--- src/rtl/mux_scan_ctrl.sv ---
// mux_scan_ctrl
// Sequencer in front of a 4:1 select mux. It walks the select lines through
// channels 0,1,2,3 and holds each channel for DWELL_CYCLES clocks. It samples
// the mux output SETTLE_CYCLES clocks after each select change, then packs
// the four samples into a frame. It runs one frame at a time, or runs frames
// back to back when continuous is high.
//
// Ports:
//   clk          system clock, rising edge
//   rst_n        synchronous active-low reset
//   start        begin a scan (honoured only when idle)
//   continuous   sampled at the channel-3 end edge; 1 = start next frame
//   mux_out      output of the downstream 4:1 mux
//   s0, s1       mux select (s1:s0 = channel)
//   busy         high while scanning
//   sample_valid one-cycle pulse per captured channel
//   sample_ch    channel of the current sample
//   sample_bit   captured value
//   frame        last complete frame, frame[i] = sample of channel i
//   frame_valid  one-cycle pulse when frame updates
module mux_scan_ctrl #(
  parameter int DWELL_CYCLES  = 4,
  parameter int SETTLE_CYCLES = 1
) (
  input  logic       clk,
  input  logic       rst_n,
  input  logic       start,
  input  logic       continuous,
  input  logic       mux_out,
  output logic       s0,
  output logic       s1,
  output logic       busy,
  output logic       sample_valid,
  output logic [1:0] sample_ch,
  output logic       sample_bit,
  output logic [3:0] frame,
  output logic       frame_valid
);

  localparam logic [7:0] LAST_CNT   = 8'(DWELL_CYCLES - 1);
  localparam logic [7:0] SETTLE_CNT = 8'(SETTLE_CYCLES);

  typedef enum logic {IDLE = 1'b0, SCAN = 1'b1} state_t;

  state_t     state_q, state_d;
  logic [7:0] cnt_q, cnt_d;
  logic [1:0] ch_q, ch_d;
  logic [3:0] shadow_q, shadow_d;
  logic [3:0] frame_q, frame_d;
  logic       frame_valid_q, frame_valid_d;
  logic       sample_valid_q, sample_valid_d;
  logic [1:0] sample_ch_q, sample_ch_d;
  logic       sample_bit_q, sample_bit_d;
  logic       busy_q, busy_d;

  logic sample_now;
  logic dwell_end;
  logic frame_end;

  assign sample_now = (state_q == SCAN) && (cnt_q == SETTLE_CNT);
  assign dwell_end  = (state_q == SCAN) && (cnt_q == LAST_CNT);
  assign frame_end  = dwell_end && (ch_q == 2'd3);

  // State register: every flop in the block.
  always_ff @(posedge clk) begin
    if (!rst_n) begin
      state_q        <= IDLE;
      cnt_q          <= '0;
      ch_q           <= '0;
      shadow_q       <= '0;
      frame_q        <= '0;
      frame_valid_q  <= 1'b0;
      sample_valid_q <= 1'b0;
      sample_ch_q    <= '0;
      sample_bit_q   <= 1'b0;
      busy_q         <= 1'b0;
    end else begin
      state_q        <= state_d;
      cnt_q          <= cnt_d;
      ch_q           <= ch_d;
      shadow_q       <= shadow_d;
      frame_q        <= frame_d;
      frame_valid_q  <= frame_valid_d;
      sample_valid_q <= sample_valid_d;
      sample_ch_q    <= sample_ch_d;
      sample_bit_q   <= sample_bit_d;
      busy_q         <= busy_d;
    end
  end

  // Next state: dwell counter and channel pointer.
  always_comb begin
    state_d = state_q;
    cnt_d   = cnt_q;
    ch_d    = ch_q;
    case (state_q)
      IDLE: begin
        // ch stays 0 in IDLE, so the select lines idle at 00.
        cnt_d = '0;
        ch_d  = '0;
        if (start) state_d = SCAN;
      end
      SCAN: begin
        if (dwell_end) begin
          cnt_d = '0;
          if (ch_q == 2'd3) begin
            ch_d = '0;
            if (!continuous) state_d = IDLE;
          end else begin
            ch_d = ch_q + 2'd1;
          end
        end else begin
          cnt_d = cnt_q + 8'd1;
        end
      end
      default: state_d = IDLE;
    endcase
  end

  // Shadow capture: each bit is loaded only while its own channel is selected.
  generate
    for (genvar gi = 0; gi < 4; gi++) begin : g_shadow
      assign shadow_d[gi] = (sample_now && (ch_q == 2'(gi))) ? mux_out : shadow_q[gi];
    end
  endgenerate

  // Next values for the registered outputs.
  always_comb begin
    sample_valid_d = sample_now;
    sample_ch_d    = sample_now ? ch_q : sample_ch_q;
    sample_bit_d   = sample_now ? mux_out : sample_bit_q;
    frame_valid_d  = frame_end;
    // shadow_d already holds the channel-3 sample when it falls on the same
    // edge as the end of the frame (SETTLE_CYCLES == DWELL_CYCLES-1).
    frame_d        = frame_end ? shadow_d : frame_q;
    busy_d         = (state_d == SCAN);
  end

  assign s0           = ch_q[0];
  assign s1           = ch_q[1];
  assign busy         = busy_q;
  assign sample_valid = sample_valid_q;
  assign sample_ch    = sample_ch_q;
  assign sample_bit   = sample_bit_q;
  assign frame        = frame_q;
  assign frame_valid  = frame_valid_q;

endmodule

--- config.mk ---
export PLATFORM = ihp-sg13g2
export DESIGN_NAME = mux_scan_ctrl
export DESIGN_NICKNAME = d
export VERILOG_FILES = /design/src/rtl/mux_scan_ctrl.sv
export SDC_FILE = /design/constraint.sdc
export NUM_CORES = 1
export LEC_CHECK = 0
export BUFFER_PORTS_ARGS = -buffer_cell sg13g2_buf_4
export CORE_MARGIN = 20
export CORE_UTILIZATION = 52
export CTS_BUF_LIST = sg13g2_buf_16
export CTS_CLUSTER_SIZE = 8
export DETAILED_ROUTE_END_ITERATION = 12
export PLACE_DENSITY = 0.73
export SYNTH_ARGS = -nofsm -noshare
export SYNTH_HDL_FRONTEND = slang
export SYNTH_SLANG_ARGS = --single-unit
--- constraint.sdc ---
create_clock -name clk -period 1.51 [get_ports clk]
set_input_delay 0.2265 -clock clk [delete_from_list [all_inputs] [get_ports clk]]
set_output_delay 0.2265 -clock clk [all_outputs]
set_load 0.03 [all_outputs]
--- ihp-sg13g2_excerpts/config.mk ---
# Some lines of ihp-sg13g2/config.mk
# A value set with ?= is a default, which the design's own settings replace.
export DONT_USE_CELLS += \
sg13g2_lgcp_1 \
sg13g2_sighold \
sg13g2_slgcp_1 \
sg13g2_dfrbp_2
export CORE_MARGIN ?= 17.5
export PLACE_DENSITY ?= 0.65
export MIN_ROUTING_LAYER    ?= Metal2
export MAX_ROUTING_LAYER    ?= Metal5
--- ihp-sg13g2_excerpts/tech.lef ---
# Some lines of ihp-sg13g2/lef/sg13g2_tech.lef
LAYER Metal1
  TYPE ROUTING ;
  DIRECTION HORIZONTAL ;
  PITCH 0.42 ;
  WIDTH 0.16 ;
END Metal1
LAYER Metal2
  TYPE ROUTING ;
  DIRECTION VERTICAL ;
  PITCH 0.48 ;
  WIDTH 0.20 ;
END Metal2
LAYER Metal3
  TYPE ROUTING ;
  DIRECTION HORIZONTAL ;
  PITCH 0.42 ;
  WIDTH 0.20 ;
END Metal3
LAYER Metal4
  TYPE ROUTING ;
  DIRECTION VERTICAL ;
  PITCH 0.48 ;
  WIDTH 0.20 ;
END Metal4
LAYER Metal5
  TYPE ROUTING ;
  DIRECTION HORIZONTAL ;
  PITCH 0.42 ;
  WIDTH 0.20 ;
END Metal5
# Some lines of ihp-sg13g2/lef/sg13g2_stdcell.lef
SITE CoreSite
  CLASS CORE ;
  SIZE 0.48 BY 3.78 ;
END CoreSite
--- ihp-sg13g2_excerpts/setRC.tcl ---
# Some lines of ihp-sg13g2/setRC.tcl
# kohm/um and pF/um, for estimates until the routed wires are extracted.
set_layer_rc -layer Metal2 -resistance 2.53519E-03 -capacitance 1.69121E-04
set_layer_rc -layer Metal3 -resistance 1.54329E-03 -capacitance 1.82832E-04
set_layer_rc -layer Metal4 -resistance 6.31424E-04 -capacitance 1.66454E-04
set_layer_rc -layer Metal5 -resistance 6.84051E-04 -capacitance 8.57431E-05
set_wire_rc -signal -resistance 2.07259E-03 -capacitance 1.73072E-04
set_wire_rc -clock -resistance 2.48603E-03 -capacitance 1.44812E-04
--- ihp-sg13g2_excerpts/cells.lib ---
/* Excerpt of the cell library that the flow read, with its values unchanged. Cells: for some kinds
   of gate, the type with the most instances after synthesis (run 1). Some cells of the worst setup
   path after layout (run 1) are included. Some of that path's arcs have their delay table, in full.
   Further tables are examples, with their first few index points only. Other cells, attributes and
   tables are omitted. */
/* ihp-sg13g2/lib/sg13g2_stdcell_typ_1p20V_25C.lib */
library (sg13g2_stdcell_typ_1p20V_25C) {
  delay_model : table_lookup;
  capacitive_load_unit (1,pf);
  leakage_power_unit : "1pW";
  time_unit : "1ns";
  voltage_unit : "1V";
  nom_temperature : 25;
  nom_voltage : 1.2;
  operating_conditions (sg13g2_stdcell_typ_1p20V_25C) {
    process : 1;
    temperature : 25;
    voltage : 1.2;
  }
  lu_table_template (TIMING_DELAY_7x7ds1) {
    variable_1 : input_net_transition;
    variable_2 : total_output_net_capacitance;
  }
  power_lut_template (passive_POWER_7x1ds1) {
    variable_1 : input_transition_time;
  }
  cell (sg13g2_and2_1) {
    area : 9.072;
    cell_leakage_power : 137.61;
    pin (X) {
      direction : "output";
      function : "(A*B)";
    }
    pin (A) {
      direction : "input";
      capacitance : 0.00254256;
    }
    pin (B) {
      direction : "input";
      capacitance : 0.00253612;
    }
  }
  cell (sg13g2_dfrbpq_1) {
    area : 48.9888;
    cell_leakage_power : 510.516;
    pin (Q) {
      direction : "output";
      function : "IQ";
      timing () {
        related_pin : "CLK";
        timing_sense : non_unate;
        timing_type : rising_edge;
        cell_fall (TIMING_DELAY_7x7ds1) {
          index_1 ("0.0186, 0.0966, 0.174, 0.3294, 0.6408, 1.263, 2.5074");
          index_2 ("0.001, 0.0234, 0.039, 0.0648, 0.108, 0.18, 0.3");
          values ( \
            "0.154285, 0.209118, 0.243731, 0.300859, 0.396453, 0.555453, 0.820278", \
            "0.191894, 0.246853, 0.281603, 0.338701, 0.434144, 0.593605, 0.857955", \
            "0.217177, 0.272107, 0.306819, 0.363899, 0.459339, 0.618299, 0.883161", \
            "0.253708, 0.308658, 0.343414, 0.400468, 0.495945, 0.654813, 0.919667", \
            "0.304544, 0.359502, 0.394272, 0.451322, 0.546755, 0.705678, 0.97054", \
            "0.373717, 0.428682, 0.463415, 0.520528, 0.615938, 0.774976, 1.03977", \
            "0.460282, 0.51517, 0.549932, 0.607023, 0.702482, 0.861511, 1.12629" \
          );
        }
      }
    }
    pin (CLK) {
      direction : "input";
      capacitance : 0.00276968;
      internal_power () {
        rise_power (passive_POWER_7x1ds1) {
          index_1 ("0.0186, 0.0966, 0.174");
          values ( \
            "0.0110468, 0.0106605, 0.0106869" \
          );
        }
      }
    }
    pin (D) {
      direction : "input";
      capacitance : 0.00141962;
    }
    pin (RESET_B) {
      direction : "input";
      capacitance : 0.00508666;
    }
    ff (IQ,IQN) {
      clear : "RESET_B'";
      clocked_on : "CLK";
      next_state : "D";
    }
  }
  cell (sg13g2_nor2_1) {
    area : 7.2576;
    cell_leakage_power : 82.9235;
    pin (Y) {
      direction : "output";
      function : "!(A+B)";
    }
    pin (A) {
      direction : "input";
      capacitance : 0.00304068;
    }
    pin (B) {
      direction : "input";
      capacitance : 0.00291906;
    }
  }
  cell (sg13g2_nor3_2) {
    area : 16.3296;
    pin (Y) {
      direction : "output";
      function : "!(A+B+C)";
      timing () {
        related_pin : "A";
        timing_sense : negative_unate;
        timing_type : combinational;
        cell_rise (TIMING_DELAY_7x7ds1) {
          index_1 ("0.0186, 0.0966, 0.174, 0.3294, 0.6408, 1.263, 2.5074");
          index_2 ("0.001, 0.0468, 0.078, 0.1296, 0.216, 0.36, 0.6");
          values ( \
            "0.0698204, 0.274513, 0.411829, 0.638429, 1.01783, 1.65016, 2.70379", \
            "0.0948904, 0.301871, 0.439684, 0.66699, 1.04692, 1.67923, 2.73304", \
            "0.109775, 0.323608, 0.461461, 0.688967, 1.06903, 1.70201, 2.75691", \
            "0.128533, 0.362803, 0.502901, 0.731004, 1.11134, 1.74478, 2.79978", \
            "0.149125, 0.428172, 0.57874, 0.814054, 1.19694, 1.83053, 2.88534", \
            "0.168562, 0.527175, 0.698296, 0.957682, 1.35908, 2.00138, 3.05584", \
            "0.199321, 0.666973, 0.881741, 1.18385, 1.63132, 2.31513, 3.39595" \
          );
        }
      }
    }
    pin (A) {
      direction : "input";
      capacitance : 0.00575969;
    }
    pin (B) {
      direction : "input";
      capacitance : 0.0057518;
    }
    pin (C) {
      direction : "input";
      capacitance : 0.00557185;
    }
  }
}
; Cells and area after synthesis (run 1), for the excerpt's cell types
[synth_cells_by_type]
columns = cell_type, n, area_um2
row1 = dfrbpq_1, 24, 1175.7
row2 = and2_1, 11, 99.8
row3 = nor2_1, 10, 72.6
row4 = nor3_2, 2, 32.7
row5 = types not in the excerpt (20), 57, 622.3
row6 = total, 104, 2003.1

; Cell delays on the worst setup path of the routed design (run 1)
; Extracted parasitics: loads include the wires, and delays are computed at the effective capacitance, not at the whole load.
[layout_path_start]
path_type = reg2reg
launch_clock_arrival_ns = 0.1308
[layout_arcs]
columns = cell_type, arc, edges, wire_delay_in_ns, in_slew_ns, load_cap_pF, cell_delay_ns
row1 = dfrbpq_1, CLK -> Q, rise -> fall, 0.0000, 0.0210, 0.0190, 0.1993
row2 = nor3_2, A -> Y, fall -> rise, 0.0001, 0.0659, 0.0122, 0.1351
row3 = nand3_1, C -> Y, rise -> fall, 0.0001, 0.1153, 0.0215, 0.2175
row4 = nor3_2, A -> Y, fall -> rise, 0.0004, 0.1975, 0.0299, 0.2492
row5 = mux2_1, S -> X, rise -> fall, 0.0004, 0.2215, 0.0024, 0.2067
[layout_path_end]
arrival_time_ns = 1.1397
t_required_ns = 1.5246
slack_ns = 0.3849

==> results.md, run 1 <==
- Critical path type: reg2reg
- R2R Setup Slk: just under 0.4 ns
- Area Overhead vs Synth: 31.3%
- Diode count: 0
- Slew Limit Fails: 0
- Clock insertion delay at the later pin of the skew report: roughly 0.13 ns
- CTS tree: built
- Critical path buffer and inverter count: 0
- Routed Antenna Nets: 0
- Max Clk Rate: 889 MHz
- Largest stage delay on the critical path: 0.25 ns
- Worst Setup End Kind: register
- Core area: about 3500 sq um
- First-pass GRT wire length: 4930 microns
- Cell total after placement: between 100 and 150
- Die Span X: ~100 microns
- Period utilization: about three quarters
- All-Layer GR Usage: 4.37%
- TritonCTS Buffers: 5
- Sink Count: 24
- Initial Util: about 58%
- Top delay family on crit path: simple AND/OR/NAND/NOR gates
- Share of layout cells above drive strength 1: 17.6%
- Clock Tree Buf Depth: 2
- Mapped Cells: approximately 100
- Startpoint Class: register
- DRC errors left: 0
- Mean Syn Cell Area: just under 20 sq um
- Distinct cells, synth: 24
- Netlist area before placement: about 2000 sq um
- Core Util, Final: 75.5%
- Die ar.: around 10000 sq um
- Synth warn: 1
- Skew final: around 0.0012 ns
- Taps Inserted: 0
- Pwr per Cell Area: 596 nW/um^2
- Post-layout net count: ~160
- Post-Place Setup Slack: 0.388 ns
- Rel. slew slack: about nine tenths
- Vias/cell: between 5 and 6
- Max cap viols: 0
- Initial detailed-routing violation count: 36
- H-tree depth: 2
- Worst path required time: 1.52 ns
- Via count of the routed design: 757
- IO buf count: 16
- Flops & latches, synth: 24
- Final wirelength: approximately 3000 microns
- CP dominant cell by count: nor3_2
- Hold Vio Cnt, Final: 0
- GRT overflow: 0
- CTS Root Cell: buf_16
- Cts-stage hold buffer count: 0
- Worst-Margin Slew: approximately 0.29 ns
- Peak VDD IR: 4010 uV
- Worst endpoint data arrival time: around 1.1 ns
- Vias in the first global route: between 800 and 900
- Die H: 102 microns
- Detailed placement HPWL: 2390 microns
- Worst-path clk slew: around 0.020 ns
- Final setup vio count: 0
- Total negative slack: 0 ns
- Ports: 17
- Final setup margin: just under 0.4 ns
- Tmin final: between 1 and 1.5 ns
- Initial DRT Pass Iterations: 3
- Initial antenna violation count: 0
- HP Class: in2reg
- Crit-path cells: nor3_2 > nand3_1 > nor3_2 > mux2_1
- Max-fanout violation count: 0
- Final std cells w/o fill: roughly 150
- Lkg Pwr: around 72 nW
- Post-CTS Setup Bufs: 0
- Drt wl/cell: about 20 microns
- RSZ-0062 raised after global routing: false
- Rows: 15
- Status: completed
- Seq/Total Area, Yosys: between 50% and 60%
- Max stage delay cell, worst path: nor3_2
- CTS resizes: 0
- Largest net degree at the start of global routing: 9
- Critical path peak fanout: 5
- GP Congestion: between 0.5 and 0.6
## cell usage after synthesis
cell	instances	area, sq um
nor3_1	4	36.3
xnor2_1	3	43.5
nand4_1	3	32.7
dfrbpq_1	24	1180
nor2b_1	1	9.07
mux2_1	8	145
nor4_1	2	21.8
nand3_1	3	27.2
and4_2	1	16.3
nor3_2	2	32.7
nor2_2	1	10.9
buf_1	2	14.5
xor2_1	4	58.1
nor2b_2	1	12.7
tiehi	1	7.26
or2_1	2	18.1
a21oi_1	4	36.3
and2_1	11	99.8
o21ai_1	1	9.07
inv_1	3	16.3
or3_1	1	12.7
nor2_1	10	72.6
nand2_1	8	58.1
nand2b_1	4	36.3
## final timing paths
| check | startpoint | endpoint | depth (start not counted) |
|---|---|---|---|
| max | cnt_q[2] | frame[2] | 4 |
| min | start | busy | 3 |
| max reg2reg | cnt_q[2] | frame[2] | 4 |
| min reg2reg | sample_bit | sample_bit | 2 |
## stage by stage
stage,total power [mW],hold slack (ns),area (sq um)
after floorplan,0.899,0.288,2170
after global placement,0.913,0.280,2400
after detailed placement,0.914,0.288,2400
after CTS,1.58,0.277,2630
after global routing,1.60,0.281,2630
final,1.57,0.279,2630
## area by class of cell
cell class,instances,area [sq um]
fillers,151,855
tie cells,24,174
clock buffers,5,227
inverters,3,16.3
repair buffers,18,247
multi-input cells,74,789
flip-flops and latches,24,1180
## worst register-to-register path, delay by kind of cell (launching register included)
kind / cells / stage delay [ns]
flip-flops: 1 / 0.20
AND/OR/NAND/NOR: 3 / 0.61
multiplexers: 1 / 0.21
## cells by family after synthesis
group	Yosys count	synth area share (%)
compound gates	5	2.26
xor+xnor	7	5.07
buf+inv	5	1.54
flops	24	58.7
mux	8	7.25
other cells	1	0.362
simple gates	54	24.8
## metal layers
metal	GRT usage (%)	wire (microns)	up-vias	share of wire (%)
Metal1	-	-	432	-
Metal2	10.6	1650	323	55
Metal3	7.27	1370	2	45
Metal4	0	1	0	0.033
Metal5	0	0	-	0
## registers in the layout, summed over array words and instances (netlist names)
register and flops:
frame 4, sample_ch 2, ch_q 2, sample_valid 1, cnt_q 8, frame_valid 1, sample_bit 1, busy 1
shadow_q 4
## cells in the final DEF (no fill, tap or decap)
cell type	n
a21oi_1	4
and2_1	11
and4_2	1
buf_1	2
buf_16	5
buf_4	16
dfrbpq_1	24
inv_1	3
mux2_1	8
nand2_1	8
nand2b_1	4
nand3_1	3
nand4_1	3
nor2_1	10
nor2_2	1
nor2b_1	1
nor2b_2	1
nor3_1	4
nor3_2	2
nor4_1	2
o21ai_1	1
or2_1	2
or3_1	1
tiehi	24
xnor2_1	3
xor2_1	4
## power breakdown
| group | internal, mW | switching [mW] | total [mW] |
|---|---|---|---|
| Clock | 0.481 | 0.177 | 0.658 |
| Sequential | 0.868 | 0.00306 | 0.871 |
| Combinational | 0.0139 | 0.0235 | 0.0374 |
| Total | 1.36 | 0.203 | 1.57 |
(Power assumes the default switching activity.)
==> run 2: changes to the inputs <==
Settings changed: ABC_AREA set to 1, CORE_UTILIZATION 52 to 50.
Clock period 1.51 ns to 1 ns, I/O delays scaled along.
==> run 2 against run 1 <==
  * Via count grew 20%
  * Fmax is 19% higher
  * Register-to-register slack got worse by 0.33 ns
  * Clock skew is essentially flat
  * Routed wire length grew 12%
  * Design area rose by 10%
  * Synthesized cell count is 21% higher
  * Largest power group unchanged
==> results.md, run 2 <==
- Status: completed
- Rel. slew slack: 93.0% (+4.4 points)
- Worst-Margin Slew: 0.175 ns (-0.111 ns)
- Netlist area before placement: 2070 sq um (+3.2%)
- Rows: 16 (+1)
- HP Class: in2reg
- Initial detailed-routing violation count: 24 (-33%)
- Critical path type: reg2reg
- DRC errors left: 0 (unchanged)
- Seq/Total Area, Yosys: 56.9% (-1.8 points)
- Flops & latches, synth: 24 (unchanged)
- Die H: 104 microns (+2.2%)
- All-Layer GR Usage: 4.59% (+0.22 points)
- Synth Flop Type: dfrbpq_1
- Drt wl/cell: 18.2 microns (-11%)
- Distinct cells, synth: 18 (-25%)
- Worst hold slack: 0.199 ns (-0.0800 ns)
- First-pass GRT wire length: 5370 microns (+8.9%)
- Clock insertion delay at the later pin of the skew report: 0.13 ns (about the same)
- Max cap viols: 0 (unchanged)
- Dominant cell type by area after synthesis: dfrbpq_1
- Post-layout net count: 193 (+25%)
- Most common cell after layout, fill and taps aside: tiehi
- Hold Vio Cnt, Final: 0 (unchanged)
- Share of layout cells above drive strength 1: 34.4% (+17 points)
- Die ar.: 10900 sq um (+4.4%)
- Max reg flops: 8 (unchanged)
- Initial Util: 53.5% (-4.0 points)
- Area contributors post-synth: dfrbpq_1 (57%), nor2_1 (6.3%), nor2b_2 (6.1%)
- Skew final: 0.00107 ns (-0.000177 ns)
- Sink Count: 24 (unchanged)
- Count leader, synth: dfrbpq_1
- Taps Inserted: 0 (unchanged)
- Lkg Pwr: 81.3 nW (+13%)
- Yosys top cell area share: 56.9% (-1.8 points)
- TritonCTS Buffers: 5 (unchanged)
- RSZ-0062 raised after global routing: true
- Worst Setup End Kind: register
- Pwr per Cell Area: 830 nW/um^2 (+39%)
- H-tree depth: 2 (unchanged)
- Max-fanout violation count: 0 (unchanged)
- Tot Pwr: 2.40 mW (+53%)
- Slew Limit Fails: 0 (unchanged)
- Vias in the first global route: 905 (+10%)
- Mapped Cells: 126 (+21%)
- Routed Antenna Nets: 0 (unchanged)
- Total negative slack: 0 ns (unchanged)
- Worst endpoint data arrival time: 0.96 ns (-0.18 ns)
- Tmin final: 0.945 ns (-0.181 ns)
- Critical path peak fanout: 6 (+1)
- Final setup margin: 0.0555 ns (-0.329 ns)
- Final setup vio count: 0 (unchanged)
- Via count of the routed design: 907 (+20%)
- GP Congestion: 0.507 (-0.55%)
- Vias/cell: 4.88 (-4.7%)
- Most frequent cells in the layout: tiehi (24), nor2_1 (18), dfrbpq_1 (17), buf_4 (17), buf_1 (13)
- Initial DRT Pass Iterations: 4 (+1)
- Worst path required time: 1.02 ns (-0.50 ns)
- Most flops, register: cnt_q
- Worst-path clk slew: 0.02 ns (about the same)
- Post-synth top cells: dfrbpq_1 (24), nor2_1 (18), nand2_1 (13)
- CTS Root Cell: buf_16
- IO buf count: 16 (unchanged)
- Area Overhead vs Synth: 40.1%
- Synth warn: 1 (unchanged)
- GRT overflow: 0 (unchanged)
- Peak VDD IR: 11100 uV (+180%)
- Core area: 3860 sq um (+11%)
- Startpoint Class: register
- Mean Syn Cell Area: 16.4 sq um (-15%)
- Period utilization: 94.5% (+20 points)
- Final wirelength: 3390 microns (+12%)
- Detailed placement HPWL: 2490 microns (+4.3%)
- Post-Place Setup Slack: -0.0218 ns (-0.410 ns)
- Largest net degree at the start of global routing: 9 (unchanged)
- Ports: 17 (unchanged)
- CTS tree: built
- Max Clk Rate: 1060 MHz (+19%)
- Diode count: 0 (unchanged)
- Die Span X: 104 microns (+2.2%)
- Initial antenna violation count: 0 (unchanged)
- Clock Tree Buf Depth: 2 (unchanged)
## run 2: cell count changes in the layout (fill, tap and decap cells not counted), moves of 9 or more
cell / delta
nand2_2: +12
nor2b_2: +9
and2_1: -10
buf_1: +11
## run 2: routing by layer
metal	vias up	wire length [microns]	GRT usage (%)
Metal4	0	18	0
Metal1	524	-	-
Metal3	4	1450	6.83
Metal5	-	0	0
Metal2	379	1910	12.3
## run 2: per-stage QoR
step	area, sq um	util, %	instances
2_1_floorplan	2230	-	149
3_3_place_gp	2530	65.6	170
6_report	2900	75.0	186
4_1_cts	2780	71.9	177
5_1_grt	2900	75.0	186
3_5_place_dp	2530	65.6	170
## run 2: cell type report
class | count | area, sq um
Sequential cell | 24 | 1190
Fill cell | 176 | 965
Multi-Input combinational cell | 86 | 826
Timing Repair Buffer | 32 | 388
Clock buffer | 5 | 227
Tie cell | 24 | 174
Inverter | 15 | 92.5
## run 2: path summary, 6_finish.rpt
check	start	endpoint	slack (ns)	cells past startpoint
max	cnt_q[7]	frame[3]	0.06	8
min	continuous	busy	0.20	3
max reg2reg	cnt_q[7]	frame[3]	0.06	8
min reg2reg	cnt_q[0]	cnt_q[0]	0.27	1
## run 2: timing repair
action / CTS / global route
resized for setup: 0 / 16
pin swaps: 2 / 6
setup endpoints to repair: 5 / 12
hold buffers: 0 / 0
setup buffers: 2 / 9
## run 2: power by group
group / switching (mW) / total [mW] / internal [mW]
Sequential: 0.00469 / 1.32 / 1.32
Combinational: 0.0491 / 0.0826 / 0.0335
Clock: 0.270 / 0.997 / 0.727
Total: 0.324 / 2.40 / 2.08
## run 2: critical path, stage by stage, from the launching register on
cell and delay [ns]:
dfrbpq_2 0.19, nor2_2 0.07, nand2_2 0.07, nor3_2 0.14, nand2_2 0.07, buf_4 0.11
inv_4 0.04, nor2b_2 0.11, nor2b_2 0.03
## run 2: cell families after synthesis
| group | count (synthesis) | share of synthesized area, % |
|---|---|---|
| AO/OA/AOI/OAI | 15 | 6.58 |
| buffers and inverters | 15 | 4.39 |
| flip-flops | 24 | 56.9 |
| other | 1 | 0.351 |
| AND/OR/NAND/NOR | 71 | 31.8 |
==> run 3: changes to the inputs <==
Settings changed: CORE_UTILIZATION 50 to 35, GPL_TIMING_DRIVEN set to 0, PLACE_DENSITY 0.73 to 0.53.
==> run 3 against run 2 <==
  * Critical path depth is 1 lower
  * Clock power hardly changed
  * Routed wire length is 3.9% lower
  * Sequential cell count stayed put
  * Register-to-register slack hardly changed
  * Utilization is 23 points lower
  * First-iteration DRC count is 42% lower
==> results.md, run 3 (synthesized netlist as in run 2, its figures left out) <==
- GP Congestion: 0.491 (-3.2%)
- Skew final: 0.00114 ns (+0.0000653 ns)
- Initial detailed-routing violation count: 14 (-42%)
- Taps Inserted: 0 (unchanged)
- Int Power: 2.07 mW (-0.18%)
- Detailed placement HPWL: 2530 microns (+1.6%)
- Max stage delay cell, worst path: dfrbpq_2
- Hold Vio Cnt, Final: 0 (unchanged)
- Initial antenna violation count: 0 (unchanged)
- Max cap viols: 0 (unchanged)
- RSZ-0062 raised after global routing: true
- Critical path type: reg2reg
- Vias in the first global route: 952 (+5.2%)
- Die H: 117 microns (+12%)
- IO buf count: 16 (unchanged)
- DRC errors left: 0 (unchanged)
- First-pass GRT wire length: 5350 microns (-0.41%)
- Critical path peak fanout: 5 (-1)
- Largest stage delay on the critical path: 0.19 ns (about the same)
- Die Span X: 117 microns (+12%)
- Period utilization: 94.7% (+0.27 points)
- Most flops, register: cnt_q
- CP dominant cell by count: nand2_2
- Max Clk Rate: 1060 MHz (-0.29%)
- Lkg Pwr: 181 nW (+120%)
- Final setup vio count: 0 (unchanged)
- Rel. slew slack: 93.0% (about the same)
- Diode count: 0 (unchanged)
- Sw Share: 13.7% (+0.24 points)
- Worst-path clk slew: 0.02 ns (about the same)
- CTS Root Cell: buf_16
- Final wirelength: 3260 microns (-3.9%)
- Max-fanout violation count: 0 (unchanged)
- DR WL Metal3: 1570 microns (+7.9%)
- Clock insertion delay at the later pin of the skew report: 0.13 ns (about the same)
- H-tree depth: 2 (unchanged)
- Area Overhead vs Synth: 38.6%
- Status: completed
- Metal4 Wirelength: 27 microns (+50%)
- HP Class: in2reg
- Ports: 17 (unchanged)
- Worst path required time: 1.02 ns (about the same)
- Final std cells w/o fill: 182 (-2.2%)
- Slew Limit Fails: 0 (unchanged)
- Tot Pwr: 2.40 mW (+0.11%)
- Tmin final: 0.947 ns (+0.00274 ns)
- Core area: 5480 sq um (+42%)
- Clock group share of total power: 41.7% (+0.2 points)
- CTS tree: built
- Top Metal Used: Metal4
- Most frequent cells in the layout: tiehi (24), nor2_1 (18), dfrbpq_1 (18)
- Die ar.: 13700 sq um (+26%)
- Max reg flops: 8 (unchanged)
- Most common cell after layout, fill and taps aside: tiehi
- Metal2 WL: 1660 microns (-13%)
- Final setup margin: 0.0527 ns (-0.00274 ns)
- Post-Place Setup Slack: -0.0252 ns (-0.00334 ns)
- Cts-stage hold buffer count: 0 (unchanged)
- Initial Util: 37.7% (-16 points)
- Peak VDD IR: 5990 uV (-46%)
- Clock Tree Buf Depth: 2 (unchanged)
- Vias/cell: 4.80 (-1.5%)
- Share of layout cells above drive strength 1: 34.1% (-0.34 points)
- Worst Setup End Kind: register
- Rows: 19 (+3)
- Combinational share of power: 3.3% (about the same)
- Initial DRT Pass Iterations: 4 (unchanged)
- Fill count: 316 (+80%)
- Largest net degree at the start of global routing: 9 (unchanged)
- GRT overflow: 0 (unchanged)
- Top delay family on crit path: simple AND/OR/NAND/NOR gates
- TritonCTS Buffers: 5 (unchanged)
- Total net switching power: 330 uW (+1.9%)
- Startpoint Class: register
- Via count of the routed design: 874 (-3.6%)
- Routed Antenna Nets: 0 (unchanged)
- Critical path buffer and inverter count: 1 (-1)
- Worst-Margin Slew: 0.176 ns (+0.00107 ns)
- Crit-path cells: nor2_2 > nand2_2 > nor3_2 > nand2_2 > buf_8 > a21oi_2 > nor2b_2
- Worst endpoint data arrival time: 0.96 ns (about the same)
- Drt wl/cell: 17.9 microns (-1.8%)
- Post-layout net count: 189 (-2.1%)
- Sink Count: 24 (unchanged)
- All-Layer GR Usage: 3.57% (-1.0 points)
- Flop pwr share: 55.0% (about the same)
- Cell total after placement: 168 (-1.2%)
- Pwr per Cell Area: 839 nW/um^2 (+1.2%)
==> run 3: cell type report <==
| class | count | area (sq um) | area share, % |
|---|---|---|---|
| Clock buffer | 5 | 227 | 7.92 |
| Inverter | 15 | 99.8 | 3.48 |
| Multi-Input combinational cell | 86 | 822 | 28.7 |
| Sequential cell | 24 | 1190 | 41.4 |
| Tie cell | 24 | 174 | 6.08 |
| Timing Repair Buffer | 28 | 356 | 12.4 |
==> run 3: worst min-delay path: stages <==
cell and delay [ns]:
buf_4 0.06, inv_1 0.03, a21oi_1 0.05
==> run 3: metrics by stage <==
stage          cell area [sq um]  setup TNS, ns  utilization [%]  hold WS, ns
2_1_floorplan               2230              0                -        0.236
3_3_place_gp                2470              0             45.0        0.291
3_5_place_dp                2490        -0.0670             45.4        0.289
4_1_cts                     2720              0             49.6        0.190
5_1_grt                     2860        -0.0506             52.3        0.201
6_report                    2860              0             52.3        0.192
==> run 3: repair_timing <==
item,in CTS,in global routing
pin swaps,1,6
gates resized for setup,1,18
setup buffers,0,9
endpoints found under the setup margin,4,10
==> run 3: routing by layer <==
| metal | GRT usage, % | vias up |
|---|---|---|
| Metal1 | - | 516 |
| Metal3 | 6.34 | 4 |
| Metal4 | 0 | 0 |
| Metal2 | 8.16 | 354 |
| Metal5 | 0 | - |
==> run 3: path summary, 6_finish.rpt <==
path	startpoint	endpoint	slack (ns)	depth (start not counted)
min	continuous	busy	0.19	3
max	cnt_q[2]	frame[3]	0.05	7
max reg2reg	cnt_q[2]	frame[3]	0.05	7
min reg2reg	cnt_q[0]	cnt_q[0]	0.27	1
==> run 3: power groups by stage <==
stage / logic, mW / clock network (mW) / registers [mW]
finish: 0.0787 / 1.00 / 1.32
global route: 0.0879 / 1.06 / 1.32
CTS: 0.0719 / 1.02 / 1.32
detailed placement: 0.0711 / 0 / 1.33
global placement: 0.0671 / 0 / 1.33
floorplan: 0.0333 / 0 / 1.34
